[src/rtl/cpu_pkg.sv]
// Shared CPU types and constants: datapath width, instruction size and the
// fetch-stage state encoding.
package cpu_pkg;

   localparam int unsigned XLEN        = 32;
   localparam int unsigned INSTR_BYTES = 4;

   localparam logic [XLEN-1:0] DEFAULT_NOP_INSTR = 32'h0000_0000;
   localparam logic [XLEN-1:0] DEFAULT_RESET_PC  = 32'h0000_0000;

   typedef enum logic [1:0] {
      StBoot   = 2'd0,
      StRun    = 2'd1,
      StHalted = 2'd2
   } fetch_state_e;

endpackage

[src/rtl/if_id_reg.sv]
// IF/ID pipeline register: captures a fetched word with its PC, holds it while
// decode stalls, and drops its valid bit on squash or drain.
module if_id_reg
   import cpu_pkg::*;
#(
   parameter logic [XLEN-1:0] NOP_INSTR = DEFAULT_NOP_INSTR
) (
   input  logic            clk,
   input  logic            rst_n,
   input  logic            load,
   input  logic            clear,
   input  logic [XLEN-1:0] instr_in,
   input  logic [XLEN-1:0] pc_in,
   output logic            valid,
   output logic [XLEN-1:0] instr,
   output logic [XLEN-1:0] pc,
   output logic [XLEN-1:0] pc_plus4
);

   logic            valid_q;
   logic [XLEN-1:0] instr_q;
   logic [XLEN-1:0] pc_q;
   logic [XLEN-1:0] pc_plus4_q;

   // Clear only touches valid; the payload keeps its last value.
   always_ff @(posedge clk or negedge rst_n) begin
      if (!rst_n) begin
         valid_q    <= 1'b0;
         instr_q    <= NOP_INSTR;
         pc_q       <= '0;
         pc_plus4_q <= '0;
      end else if (load) begin
         valid_q    <= 1'b1;
         instr_q    <= instr_in;
         pc_q       <= pc_in;
         pc_plus4_q <= pc_in + XLEN'(INSTR_BYTES);
      end else if (clear) begin
         valid_q    <= 1'b0;
      end
   end

   assign valid    = valid_q;
   assign instr    = instr_q;
   assign pc       = pc_q;
   assign pc_plus4 = pc_plus4_q;

endmodule

[src/rtl/instr_fetch.sv]
// Instruction fetch stage: owns the PC, reads the combinational instruction
// memory and hands captured words to decode over a valid/ready handshake.
module instr_fetch
   import cpu_pkg::*;
#(
   parameter logic [XLEN-1:0] RESET_PC   = DEFAULT_RESET_PC,
   parameter int unsigned     IMEM_WORDS = 256,
   parameter logic [XLEN-1:0] NOP_INSTR  = DEFAULT_NOP_INSTR
) (
   input  logic            clk,
   input  logic            rst_n,
   output logic [XLEN-1:0] imem_addr,
   input  logic [XLEN-1:0] imem_instr,
   input  logic            id_ready,
   input  logic            redirect_valid,
   input  logic [XLEN-1:0] redirect_target,
   input  logic            halt,
   output logic            if_valid,
   output logic [XLEN-1:0] if_instr,
   output logic [XLEN-1:0] if_pc,
   output logic [XLEN-1:0] if_pc_plus4,
   output logic            misalign_err,
   output logic            range_err,
   output logic [XLEN-1:0] fetch_count
);

   // One extra bit so a full 4 GiB memory size does not overflow the bound.
   localparam logic [XLEN:0] ImemBytes = (XLEN+1)'(IMEM_WORDS) * (XLEN+1)'(INSTR_BYTES);

   fetch_state_e    state_q, state_d;
   logic [XLEN-1:0] pc_q, pc_d;
   logic [XLEN-1:0] count_q, count_d;
   logic            range_q, range_d;
   logic            misalign_q, misalign_d;

   logic            out_of_range;
   logic            accept;
   logic            drain;
   logic            load;
   logic            clear;
   logic [XLEN-1:0] fetch_word;

   assign out_of_range = ({1'b0, pc_q} >= ImemBytes);
   assign fetch_word   = out_of_range ? NOP_INSTR : imem_instr;

   assign accept = (state_q == StRun) && !halt && (!if_valid || id_ready);
   // Decode may still take a live word while fetching is stopped.
   assign drain  = ((state_q == StHalted) || ((state_q == StRun) && halt)) &&
                   if_valid && id_ready;

   // Datapath next-state: redirect beats accept beats hold.
   always_comb begin
      pc_d       = pc_q;
      count_d    = count_q;
      range_d    = range_q;
      misalign_d = 1'b0;
      load       = 1'b0;
      clear      = 1'b0;
      if (redirect_valid) begin
         pc_d       = {redirect_target[XLEN-1:2], 2'b00};
         clear      = 1'b1;
         misalign_d = |redirect_target[1:0];
      end else if (accept) begin
         load    = 1'b1;
         pc_d    = pc_q + XLEN'(INSTR_BYTES);
         count_d = count_q + 1'b1;
         if (out_of_range) begin
            range_d = 1'b1;
         end
      end else if (drain) begin
         clear = 1'b1;
      end
   end

   always_comb begin
      state_d = state_q;
      unique case (state_q)
         StBoot:   state_d = halt ? StHalted : StRun;
         StRun:    if (halt && !redirect_valid) state_d = StHalted;
         StHalted: if (!halt) state_d = StRun;
         default:  state_d = StBoot;
      endcase
   end

   always_ff @(posedge clk or negedge rst_n) begin
      if (!rst_n) begin
         state_q    <= StBoot;
         pc_q       <= RESET_PC;
         count_q    <= '0;
         range_q    <= 1'b0;
         misalign_q <= 1'b0;
      end else begin
         state_q    <= state_d;
         pc_q       <= pc_d;
         count_q    <= count_d;
         range_q    <= range_d;
         misalign_q <= misalign_d;
      end
   end

   if_id_reg #(
      .NOP_INSTR (NOP_INSTR)
   ) u_if_id_reg (
      .clk      (clk),
      .rst_n    (rst_n),
      .load     (load),
      .clear    (clear),
      .instr_in (fetch_word),
      .pc_in    (pc_q),
      .valid    (if_valid),
      .instr    (if_instr),
      .pc       (if_pc),
      .pc_plus4 (if_pc_plus4)
   );

   assign imem_addr    = pc_q;
   assign misalign_err = misalign_q;
   assign range_err    = range_q;
   assign fetch_count  = count_q;

endmodule

[config.mk]
export PLATFORM = ihp-sg13g2
export DESIGN_NAME = instr_fetch
export DESIGN_NICKNAME = d
export VERILOG_FILES = /design/src/rtl/cpu_pkg.sv /design/src/rtl/if_id_reg.sv /design/src/rtl/instr_fetch.sv
export SDC_FILE = /design/constraint.sdc
export NUM_CORES = 1
export LEC_CHECK = 0
export BUFFER_PORTS_ARGS = -buffer_cell sg13g2_buf_2
export CAP_MARGIN = 30
export CORE_MARGIN = 22
export CORE_UTILIZATION = 35
export DETAILED_ROUTE_END_ITERATION = 6
export HOLD_SLACK_MARGIN = 0.03
export PLACE_DENSITY = 0.58
export SETUP_SLACK_MARGIN = 0.2
export SYNTH_ARGS = -nofsm -noshare
export SYNTH_HDL_FRONTEND = slang
export SYNTH_SLANG_ARGS = --single-unit
[constraint.sdc]
create_clock -name clk -period 2.73 [get_ports clk]
set_input_delay 0.1365 -clock clk [delete_from_list [all_inputs] [get_ports clk]]
set_output_delay 0.1365 -clock clk [all_outputs]
set_load 0.01 [all_outputs]
---- Word-level counts from Yosys, hierarchy flattened ----
Index checks and enable logic that the tools add are counted.
cells by class
  shift operators ......................... 0
  bitwise gates (word level) .............. 1
  equal/unequal tests ..................... 4
  div/mod/pow operators ................... 0
  add/subtract/negate cells ............... 2
  mux-type cells .......................... 15
  order comparisons ....................... 1
  reductions and logical operators ........ 18
  multiply operators ...................... 0
operator list
  operator                                                             count
  two-way mux 32 bit                                                   3
  adder 32 x 1 -> 32 bit, second input constant                        1
  adder 32 x 3 -> 32 bit, second input constant                        1
  greater-or-equal comparator 32 x 11 -> 1 bit, second input constant  1
  two-way mux 1 bit                                                    8
  logical AND 1 bit                                                    6
  two-way mux 2 bit                                                    3
  case mux 2 bit (3 select lines)                                      1
  AND reduction 2 bit                                                  2
  nonzero test 2 bit                                                   2
  logical NOT 1 bit                                                    3
  AND reduction 3 bit                                                  1
  == test 2 x 1 -> 1 bit, second input constant                        1
  == test 2 bit, second input constant                                 1
  logical NOT 2 bit                                                    1
  logical OR 1 bit                                                     2
  != test 2 x 1 -> 1 bit, second input constant                        1
  != test 2 bit, second input constant                                 1
  OR reduction 2 bit                                                   1
  NOT 1 bit                                                            1
word-level totals
  logic and storage cells ................. 50
  latch bits .............................. 0
  ROM bits ................................ 0
  memories kept ........................... 0
  RAM bits ................................ 0
  output and inout port bits .............. 163
  register bits after elaboration ......... 165

---- Logic depth before layout (Yosys ltp) ----
Gate-level depths: netlist of run 1.
  depth after elaboration ................. 10
  depth in mapped cells ................... 9
  depth with buffers taken out ............ 5

---- Modules after synthesis ----
From an unflattened synthesis of run 1, not the netlist that was laid out.
second synthesis, totals
  cells, all modules ...................... 739
  area, all modules ....................... 14,252.0 µm²
modules (own cells, without submodules)
  module       cells an instance  area each (µm²)  times used
  if_id_reg    355                7,747.5          1
  instr_fetch  384                6,504.6          1

---- Worst setup path before layout of run 1 ----
Ideal clock, no wire load.
  kind .................................... reg2reg
  start ................................... register state_q[1]
  end ..................................... register count_q[14], in the netlist fetch_count[14]
  path buffers ............................ 2
  arrival ................................. 1.206 ns
  period minus slack after synthesis ...... 1.330 ns
  setup time .............................. 0.124 ns
  cell stages (with the launch flop) ...... 8
  slack ................................... 1.400 ns
  data required time ...................... 2.606 ns
  cell sequence ........................... dfrbpq_1 -> or2_1 -> buf_4 -> nor4_2 -> and4_1 -> buf_8 -> and4_1 -> xor2_1
on the way
  cells in the longest elaborated chain, start to end .. 4
ends and longest elaborated chain
  element                         line               RTL
  from (decl)                     instr_fetch.sv:30  fetch_state_e state_q, state_d;
  from (signal assigned)          instr_fetch.sv:87  state_q <= StBoot;
  from (signal assigned)          instr_fetch.sv:93  state_q <= state_d;
  == test 2 x 1 -> 1 bit          instr_fetch.sv:46  assign accept = (state_q == StRun) && !halt && (!if_valid || id_ready);
  logical AND 1 bit (2 in a row)  instr_fetch.sv:46
  AND reduction 2 bit (no line)   --
  to (signal assigned)            instr_fetch.sv:95  count_q <= count_d;
  to (decl)                       instr_fetch.sv:32  logic [XLEN-1:0] count_q, count_d;
Every way passes these cells.
A chain may end at the register's enable or synchronous reset.

---- Final worst setup path of run 1 ----
  start ................................... register pc_q[3], in the netlist imem_addr[3]
  end ..................................... register pc_q[19], in the netlist imem_addr[19]
on the way
  cells in the longest elaborated chain, start to end .. 3
ends and longest elaborated chain
  element                 line               RTL
  from (decl)             instr_fetch.sv:31  logic [XLEN-1:0] pc_q, pc_d;
  from (signal assigned)  instr_fetch.sv:94  pc_q <= pc_d;
  adder 32 x 3 -> 32 bit  instr_fetch.sv:65  pc_d = pc_q + XLEN'(INSTR_BYTES);
  two-way mux 32 bit      instr_fetch.sv:63  end else if (accept) begin
  two-way mux 32 bit      instr_fetch.sv:59  if (redirect_valid) begin
Every way passes these cells. The select of a mux whose other input is x is not followed.

==> results of run 1 <==
-- sequential cells by signal, indices dropped and copies added (netlist names) --
name                  count
fetch_count              32
imem_addr                30
misalign_err              1
range_err                 1
state_q                   2
u_if_id_reg.instr        32
u_if_id_reg.pc           30
u_if_id_reg.pc_plus4     30
u_if_id_reg.valid         1
-- worst max-delay path: stages, from the launching register on --
cell	delay [ps]
dfrbpq_1	260
nand3_1	230
nor4_2	300
buf_1	220
buf_1	190
nand4_1	150
xnor2_1	130
mux2_1	120
-- metal layers --
layer | up-vias | track usage (%)
Metal1 | 3278 | -
Metal2 | 2883 | 17.4
Metal3 | 55 | 13.0
Metal4 | 0 | 0.225
Metal5 | - | 0
-- synth_stat cells, types with 11 or more instances --
cell	count	area [um2]
o21ai_1	92	835
xor2_1	65	943
and4_1	13	189
nand3_1	33	299
xnor2_1	26	377
dfrbpq_1	159	7790
and2_1	13	118
mux2_1	31	562
nor2_1	11	79.8
nand2_1	146	1060
buf_1	57	414
nand4_1	23	250
-- cells by family after synthesis --
kind of cell | Yosys count | synth area share (%)
AND/OR/NAND/NOR | 271 | 17.4
flip-flops | 159 | 57.3
XOR/XNOR | 91 | 9.72
AO/OA/AOI/OAI | 97 | 6.51
buffers and inverters | 77 | 4.83
multiplexers | 31 | 4.14
other | 1 | 0.0534
-- power groups by stage --
stage	combinational, mW	sequential [mW]	clock [mW]
finish	0.839	3.78	2.52
global route	0.924	3.81	2.66
CTS	0.854	3.78	2.56
detailed placement	0.794	3.80	0
global placement	0.789	3.81	0
floorplan	0.297	3.82	0
-- final cells by class --
class                   count  area [um2]  area share, %
tie cells                   6        43.5          0.238
flip-flops and latches    159        7790           42.6
clock inverters             1        5.44         0.0297
multi-input cells         490        5140           28.1
inverters                   5        27.2          0.149
repair buffers            380        3800           20.7
clock buffers              49        1500           8.22
-- path summary, 6_finish.rpt --
path	endpoint	depth (start not counted)	slack, ps	from
max	imem_addr[19]	7	1000	imem_addr[3]
min	u_if_id_reg.instr[16]	2	280	u_if_id_reg.instr[16]
max reg2reg	imem_addr[19]	7	1000	imem_addr[3]
min reg2reg	u_if_id_reg.instr[16]	2	280	u_if_id_reg.instr[16]
max in group asynchronous	u_if_id_reg.instr[11]	5	1540	rst_n
min in group asynchronous	u_if_id_reg.instr[3]	2	410	rst_n
-- timing repair --
action	CTS	global route
hold buffers	68	1
endpoints found under the setup margin	0	0
endpoints found under the hold margin	66	2
-- metrics by stage --
stage	utilization, %	instances	area (um2)	total power [mW]	hold WS, ps
global placement	41.3	971	15700	4.59	269
finish	48.2	1090	18300	7.14	280
global route	48.2	1090	18300	7.40	281
floorplan	-	732	13600	4.11	205
CTS	48.2	1089	18300	7.20	31.2
detailed placement	41.3	971	15700	4.60	274
==> flow_summary_export.csv, run 1 <==
group,metric,value,unit
cts,cts_sinks,159,
power,clkPwrFrac,35.3,%
final_layout,layout-drive-gt1-share,25.6,%
critical_path,crit_fanout,8,
synth,synth_area_per_cell,18.7,um2
synth,synth_area,0.0136,mm2
route,drtAntennaViolNets,0,
synth,synthCells,727,
cts,cts.clk_slew.worst_paths,30,ps
final_layout,layout_common_cells,"buf_2, dfrbpq_1, nand2_1",
floorplanning,die_x,241,um
cts,insertion_delay,370,ps
global_routing,antenna_found_initial,0,
synth,ys_types,29,
route,drt-initial-drc-count,248,
sta,fanout_violations,1,
critical_path,crit_type,"reg -> reg",
global_routing,grt_max_degree,17,
synth,yosysWarnings,1,
sta,setup_ws,1000,ps
power,power.leakage,1370,nW
cts,ctsHtreeMaxLevel,5,
cts,cts_tree,"done",
critical_path,crit_path_end_kind,"flip-flop",
sta,finalCritPeriodShare,63.3,%
floorplanning,initial_utilization,35.8,%
sta,max_clock_freq,579,MHz
placed_design,place_congestion,0.571,
power,swShare,19.2,%
power,seqPwrFrac,52.9,%
floorplanning,pin_count,232,
final_layout,layout_commonest_cell,"buf_2",
sta,maxSlewHeadroom,77.1,%
floorplanning,die_h,241,um
critical_path,crit_required,2980,ps
sta,finalMaxSlewViolations,0,
run_status,violations,"max-fanout violations",
floorplanning,n_tap_cell,0,
critical_path,start_kind,"flip-flop",
cts,root_buffer,"buf_8",
route,drtPass1Iterations,4,
sta,period_needed,1730,ps
placed_design,post-place-ws,1010,ps
min_path,min_path_type,"reg -> reg",
synth,yosysSeqAreaShare,57.3,%
route,metal3_length,16.1,mm
route,wl_metal4,587,um
power,pwr-share-comb,11.7,%
route,top_layer,"Metal4",
final_layout,layout.nets,1160,
critical_path,critPathArrivalTime,1980,ps
final_layout,area_delta_synth_final,34.7,%
floorplanning,die_area,0.0581,mm2
cts,cts-buffers-inserted,49,
power,intPower,5.77,mW
power,vdd_ir_drop_max,3900,uV
route,wl,33.4,mm
run_status,status,"finished with violations",
cts,cts_setup_buffers,0,
route,drc_errors,0,
final_layout,antenna_cells,0,
cts,clk_path_buf_depth,3,
route,wl_metal2,16.7,mm
route,via_count,6216,
global_routing,grt_pass1_vias,6776,
global_routing,grt_util_all_layers,7.55,%
sta,finalSetupViolations,0,
final_layout,nFillCells,2161,
power,pwr_density_cell,390,mW/mm2
power,p_sw,1.37,mW
placed_design,io_buffers,225,
sta,hold_violations,0,
sta,finalSetupTns,0,ps
route,viasPerCell,5.70,
cts,post_cts_resized,0,
floorplanning,rows,51,
global_routing,gr-total-overflow,0,
floorplanning,fp.coreArea,0.0379,mm2
sta,clock_skew,7.38,ps
sta,rsz0062_at_grt,"false",
synth,ys.flop_type,"dfrbpq_1",
route,wl_per_cell,30.7,um
global_routing,grt_pass1_wl,49.6,mm
sta,worst_slew_pin_slew,573,ps
job,cap_violations,0,
placed_design,dp_hpwl,26.0,mm
synth,ys_seq_elements,159,
Power figures use the tool's default switching activity.
==> run 2: changes to the inputs <==
- PLACE_DENSITY: 0.58 -> 0.6
- clock period: 2.73 -> 1.5 ns (I/O delays scaled with it)
==> run 2 against run 1 <==
Net effect: the flow still finishes with violations (max-fanout violations); die area is the same; routed wire length grew 3.7%; cell count grew 6.1%; fmax grew 34%; non-clock buffer count grew 66; largest cell class unchanged.
==> flow_summary_export.csv, run 2 (same netlist as run 1, synthesis figures left out) <==
group,metric,value,unit
min_path,min_path_type,"in -> reg",
final_layout,area_delta_synth_final,40.7,%
final_layout,multiInputGateArea,0.00525,mm2
route,drt-initial-drc-count,307,
cts,cts.clk_slew.worst_paths,30,ps
run_status,status,"finished with violations",
sta,finalCritPeriodShare,85.7,%
placed_design,io_buffers,225,
route,wl_metal2,18.4,mm
critical_path,crit_required,1750,ps
critical_path,timing.rr.start,"imem_addr[2]",
global_routing,grt_util_all_layers,7.79,%
sta,clock_skew,9.41,ps
global_routing,grt_pass1_wl,51.2,mm
critical_path,critPathArrivalTime,1530,ps
sta,worst_slew_pin_slew,275,ps
route,viasPerCell,5.57,
placed_design,dp_hpwl,26.6,mm
route,drtPass1Iterations,4,
final_layout,layout-drive-gt1-share,29.4,%
floorplanning,fp.coreArea,0.0379,mm2
critical_path,crit_path_end_kind,"flip-flop",
placed_design,place_congestion,0.565,
route,wl,34.6,mm
cts,ctsHtreeMaxLevel,5,
cts,root_buffer,"buf_8",
global_routing,gr-total-overflow,0,
min_path,min-delay-start,"redirect_valid",
sta,finalSetupTns,0,ps
sta,period_needed,1290,ps
sta,finalSetupViolations,0,
global_routing,grt_pass1_vias,6848,
critical_path,cp_slowest_cell,"nor4_2",
critical_path,cpPeakStageDelay,210,ps
final_layout,regArea,0.00781,mm2
critical_path,r2r_slack,210,ps
route,wl_per_cell,30.0,um
critical_path,cp_cell_sequence,"nand3_1 -> nor4_2 -> buf_2 -> buf_2 -> buf_8 -> nand4_1 -> xor2_1 -> o21ai_1",
floorplanning,initial_utilization,35.8,%
route,wl_metal4,525,um
power,power.leakage,1320,nW
min_path,hold_path_depth,3,
job,cap_violations,0,
critical_path,path_common_cell,"buf_2",
sta,max_clock_freq,778,MHz
route,via_count,6439,
power,pwr_density_cell,683,mW/mm2
final_layout,nFillCells,2166,
cts,cts-buffers-inserted,49,
final_layout,antenna_cells,0,
final_layout,layout_commonest_cell,"buf_2",
critical_path,startpoint,"imem_addr[2]",
critical_path,crit_type,"reg -> reg",
route,drc_errors,0,
floorplanning,die_x,241,um
power,vdd_ir_drop_max,15600,uV
floorplanning,die_area,0.0581,mm2
final_layout,layout.nets,1226,
global_routing,antenna_found_initial,0,
sta,fanout_violations,1,
floorplanning,die_h,241,um
cts,cts_tree,"done",
critical_path,reg2regPathDepth,8,
sta,rsz0062_at_grt,"true",
floorplanning,n_tap_cell,0,
min_path,min_to,"u_if_id_reg.valid",
global_routing,grt_max_degree,17,
critical_path,crit_fanout,8,
critical_path,r2r-end,"u_if_id_reg.pc_plus4[22]",
run_status,violations,"max-fanout violations",
sta,maxSlewHeadroom,89.0,%
route,drtAntennaViolNets,0,
floorplanning,pin_count,232,
power,power,13.1,mW
sta,finalMaxSlewViolations,0,
critical_path,start_kind,"flip-flop",
cts,cts_sinks,159,
cts,insertion_delay,370,ps
final_layout,layout_common_cells,"buf_2, dfrbpq_1, nand2_1",
cts,clk_path_buf_depth,3,
floorplanning,rows,51,
sta,hold_violations,0,
sta,hold_ws,242,ps
route,metal3_length,15.7,mm
run 2: cell count changes in the layout (fill, tap and decap cells not counted), sizes merged:
cell	previous run	this run
buf	360	426
run 2: power by group:
part	switching, mW	internal, mW
sequential	0.243	6.57
clock	1.42	3.16
combinational	0.839	0.821
run 2: critical path: cells and delay by family, from the launching register on:
family,cells,cell delay (ps)
AOI/OAI and AO/OA,1,90
and+or+nand+nor,3,450
buffers and inverters,3,320
xor gates and xnor gates,1,130
DFF,1,180
run 2: area by class of cell:
class,instances,area share (%)
multi-input combinational,490,27.5
sequential,159,40.8
clock buffer,49,7.86
clock inverter,1,0.0285
timing repair buffer,446,23.5
inverter,5,0.142
tie,6,0.228
run 2: metrics by stage:
step,instance area [um2],utilization (%),std cells,worst slack (ps)
floorplan,13700,-,732,199
global placement,16100,42.5,1020,53.7
detailed placement,16100,42.5,1020,57.9
CTS,18900,49.8,1147,200
global route,19100,50.4,1156,103
finish,19100,50.4,1156,215
run 2: how the worst max path moves through the flow:
stage / endpoint / slack [ps] / cells past startpoint
3_3_place_gp: imem_addr[30] / 50 / 7
4_1_cts: fetch_count[22] / 200 / 6
6_report: u_if_id_reg.pc_plus4[22] / 210 / 8
3_5_place_dp: imem_addr[30] / 60 / 7
5_1_grt: imem_addr[17] / 100 / 8
2_1_floorplan: fetch_count[14] / 200 / 7
run 2: repair_timing:
item,4_1_cts,5_1_grt
hold endpoints to repair,67,0
endpoints found under the setup margin,88,96
resized for setup,10,38
hold buffers,69,0
setup buffers,8,9
pin swaps,8,17
run 2: metal layers:
layer   vias up  global-route usage, %  part of all wire (%)
Metal5        -                      0                     0
Metal4        0                      0                   1.5
Metal3       66                   12.8                    45
Metal2     2945                   19.0                    53
Metal1     3428                      -                     -
==> run 3: changes to the inputs <==
- CORE_UTILIZATION: 35 -> 48
- MAX_ROUTING_LAYER: unset -> Metal4
- PLACE_DENSITY: 0.6 -> 0.78
==> run 3 against run 2 <==
Net effect: the run still ends with max-fanout violations unresolved; register-to-register slack improved by 20 ps; clock-buffer cell count did not move; die area fell by 22%; cell count fell by 0.61%; sequential cell count did not move; worst setup slack improved by 18 ps; non-clock buffer count fell by 7; sequential power barely moved; clock power fell by 0.9%; combinational power barely moved; via count rose by 5.4%; critical endpoint is now imem_addr[30]; highest routed layer unchanged.
==> flow_summary_export.csv, run 3 (same netlist as run 1, synthesis figures left out) <==
group,metric,value,unit
run_status,status,"finished with violations",
run_status,violations,"max-fanout violations",
global_routing,grt_pass1_vias,6880,
cts,cts_sinks,159,
critical_path,r2r_slack,230,ps
sta,finalSetupViolations,0,
power,power,13.1,mW
placed_design,place_congestion,0.736,
placed_design,io_buffers,225,
floorplanning,fp.coreArea,0.0279,mm2
sta,worst_slew_pin_slew,256,ps
final_layout,layout.cells.non_filler,1149,
min_path,hold_path_depth,5,
critical_path,cp_slowest_cell,"and4_2",
sta,finalCritPeriodShare,84.5,%
critical_path,cp_num_cells,6,
final_layout,area_delta_synth_final,40.3,%
job,cap_violations,0,
sta,finalMaxSlewViolations,0,
critical_path,r2r-end,"imem_addr[30]",
cts,cts_tree,"done",
route,wl,35.5,mm
floorplanning,die_h,212,um
final_layout,nFillCells,1226,
cts,cts-buffers-inserted,49,
final_layout,layout_common_cells,"buf_2, dfrbpq_1, nand2_1",
cts,insertion_delay,370,ps
global_routing,grt_max_degree,17,
global_routing,antenna_found_initial,0,
placed_design,dp.cells,1016,
global_routing,grtUsagemetal3,15.3,%
sta,period_needed,1270,ps
global_routing,globalRoute.busiestLayer,"Metal2",
sta,max_clock_freq,789,MHz
cts,root_buffer,"buf_8",
critical_path,crit_type,"reg -> reg",
critical_path,crit_fanout,8,
power,pwr_density_cell,684,mW/mm2
global_routing,grt_util_all_layers,14.2,%
floorplanning,n_tap_cell,0,
floorplanning,pin_count,232,
global_routing,gr-total-overflow,0,
global_routing,grt_pass1_wl,52.0,mm
floorplanning,rows,44,
sta,maxSlewHeadroom,89.8,%
power,power.leakage,731,nW
critical_path,cp_cell_sequence,"and4_1 -> and4_2 -> buf_8 -> nand4_1 -> xor2_1 -> o21ai_1",
final_layout,antenna_cells,0,
cts,clk_path_buf_depth,3,
critical_path,timing.rr.start,"imem_addr[16]",
sta,hold_violations,0,
final_layout,layout.nets,1219,
global_routing,grt_use_metal2,26.4,%
placed_design,dp_hpwl,26.0,mm
route,via_count,6784,
floorplanning,die_x,212,um
critical_path,reg2regPathDepth,6,
critical_path,path_buf_inv,1,
route,drtAntennaViolNets,0,
route,drtPass1Iterations,4,
final_layout,layout-drive-gt1-share,29.9,%
critical_path,start_kind,"flip-flop",
critical_path,crit_path_end_kind,"flip-flop",
route,viasPerCell,5.90,
sta,rsz0062_at_grt,"true",
route,wl_per_cell,30.9,um
placed_design,post-place-ws,114,ps
cts,cts.clk_slew.worst_paths,30,ps
sta,fanout_violations,1,
min_path,min_to,"fetch_count[0]",
critical_path,crit_required,1720,ps
min_path,min_path_type,"in -> reg",
critical_path,startpoint,"imem_addr[16]",
final_layout,layout_commonest_cell,"buf_2",
power,vdd_ir_drop_max,22500,uV
critical_path,cpPeakStageDelay,250,ps
sta,setup_ws,233,ps
route,drc_errors,0,
route,drt-initial-drc-count,318,
critical_path,critPathArrivalTime,1490,ps
cts,ctsHtreeMaxLevel,5,
min_path,min-delay-start,"halt",
critical_path,cp_top_family,"simple AND/OR/NAND/NOR gates",
floorplanning,die_area,0.0451,mm2
sta,clock_skew,7.26,ps
sta,finalSetupTns,0,ps
floorplanning,initial_utilization,48.6,%
global_routing,gr-usage-metal4,0.534,%
## run 3: cell count changes in the layout (fill, tap and decap cells not counted), sizes merged
| cell | change |
|---|---|
| buf | -6 |
| dlygate4sd3 | -1 |
## run 3: stage by stage
step | cell area (um2) | util [%] | hold slack, ps
global route | 19100 | 68.2 | 158
CTS | 18800 | 67.3 | 134
finish | 19100 | 68.2 | 145
global placement | 16000 | 57.4 | 240
detailed placement | 16000 | 57.4 | 240
floorplan | 13700 | - | 144
## run 3: worst max path at each step
stage | end | slack (ps)
3_3_place_gp | fetch_count[22] | 180
3_5_place_dp | u_if_id_reg.pc[25] | 110
6_report | imem_addr[30] | 230
4_1_cts | imem_addr[22] | 200
5_1_grt | u_if_id_reg.pc_plus4[21] | 150
2_1_floorplan | fetch_count[14] | 200
## run 3: power by group
part / internal (mW) / switching (mW) / total (mW)
Combinational: 0.816 / 0.844 / 1.66
Sequential: 6.57 / 0.268 / 6.84
Clock: 3.16 / 1.39 / 4.55
## run 3: layout make-up
cell class                      count  area, um2  share of cell area (%)
Multi-Input combinational cell    490       5230                    27.4
Clock buffer                       49       1500                    7.89
Sequential cell                   159       7810                    41.0
Tie cell                            6       43.5                   0.228
Timing Repair Buffer              439       4450                    23.3
Inverter                            5       27.2                   0.143
Clock inverter                      1       5.44                  0.0285
## run 3: worst register-to-register path: stages (launching register included)
cell	delay (ps)
dfrbpq_1	170
and4_1	200
and4_2	250
buf_8	110
nand4_1	140
xor2_1	130
o21ai_1	120
## run 3: metal layers
metal   share of wire (%)  wire length (um)  up-vias
Metal3                 43             15200      194
Metal1                  -                 -     3404
Metal2                 53             18900     3186
Metal5                  0                 0        -
Metal4                4.1              1440        0
## run 3: what timing repair did
item | CTS | global route
setup buffers | 7 | 8
hold endpoints to repair | 68 | 0
endpoints found under the setup margin | 69 | 125
resized for setup | 19 | 52
hold buffers | 68 | 0
pin swaps | 10 | 30
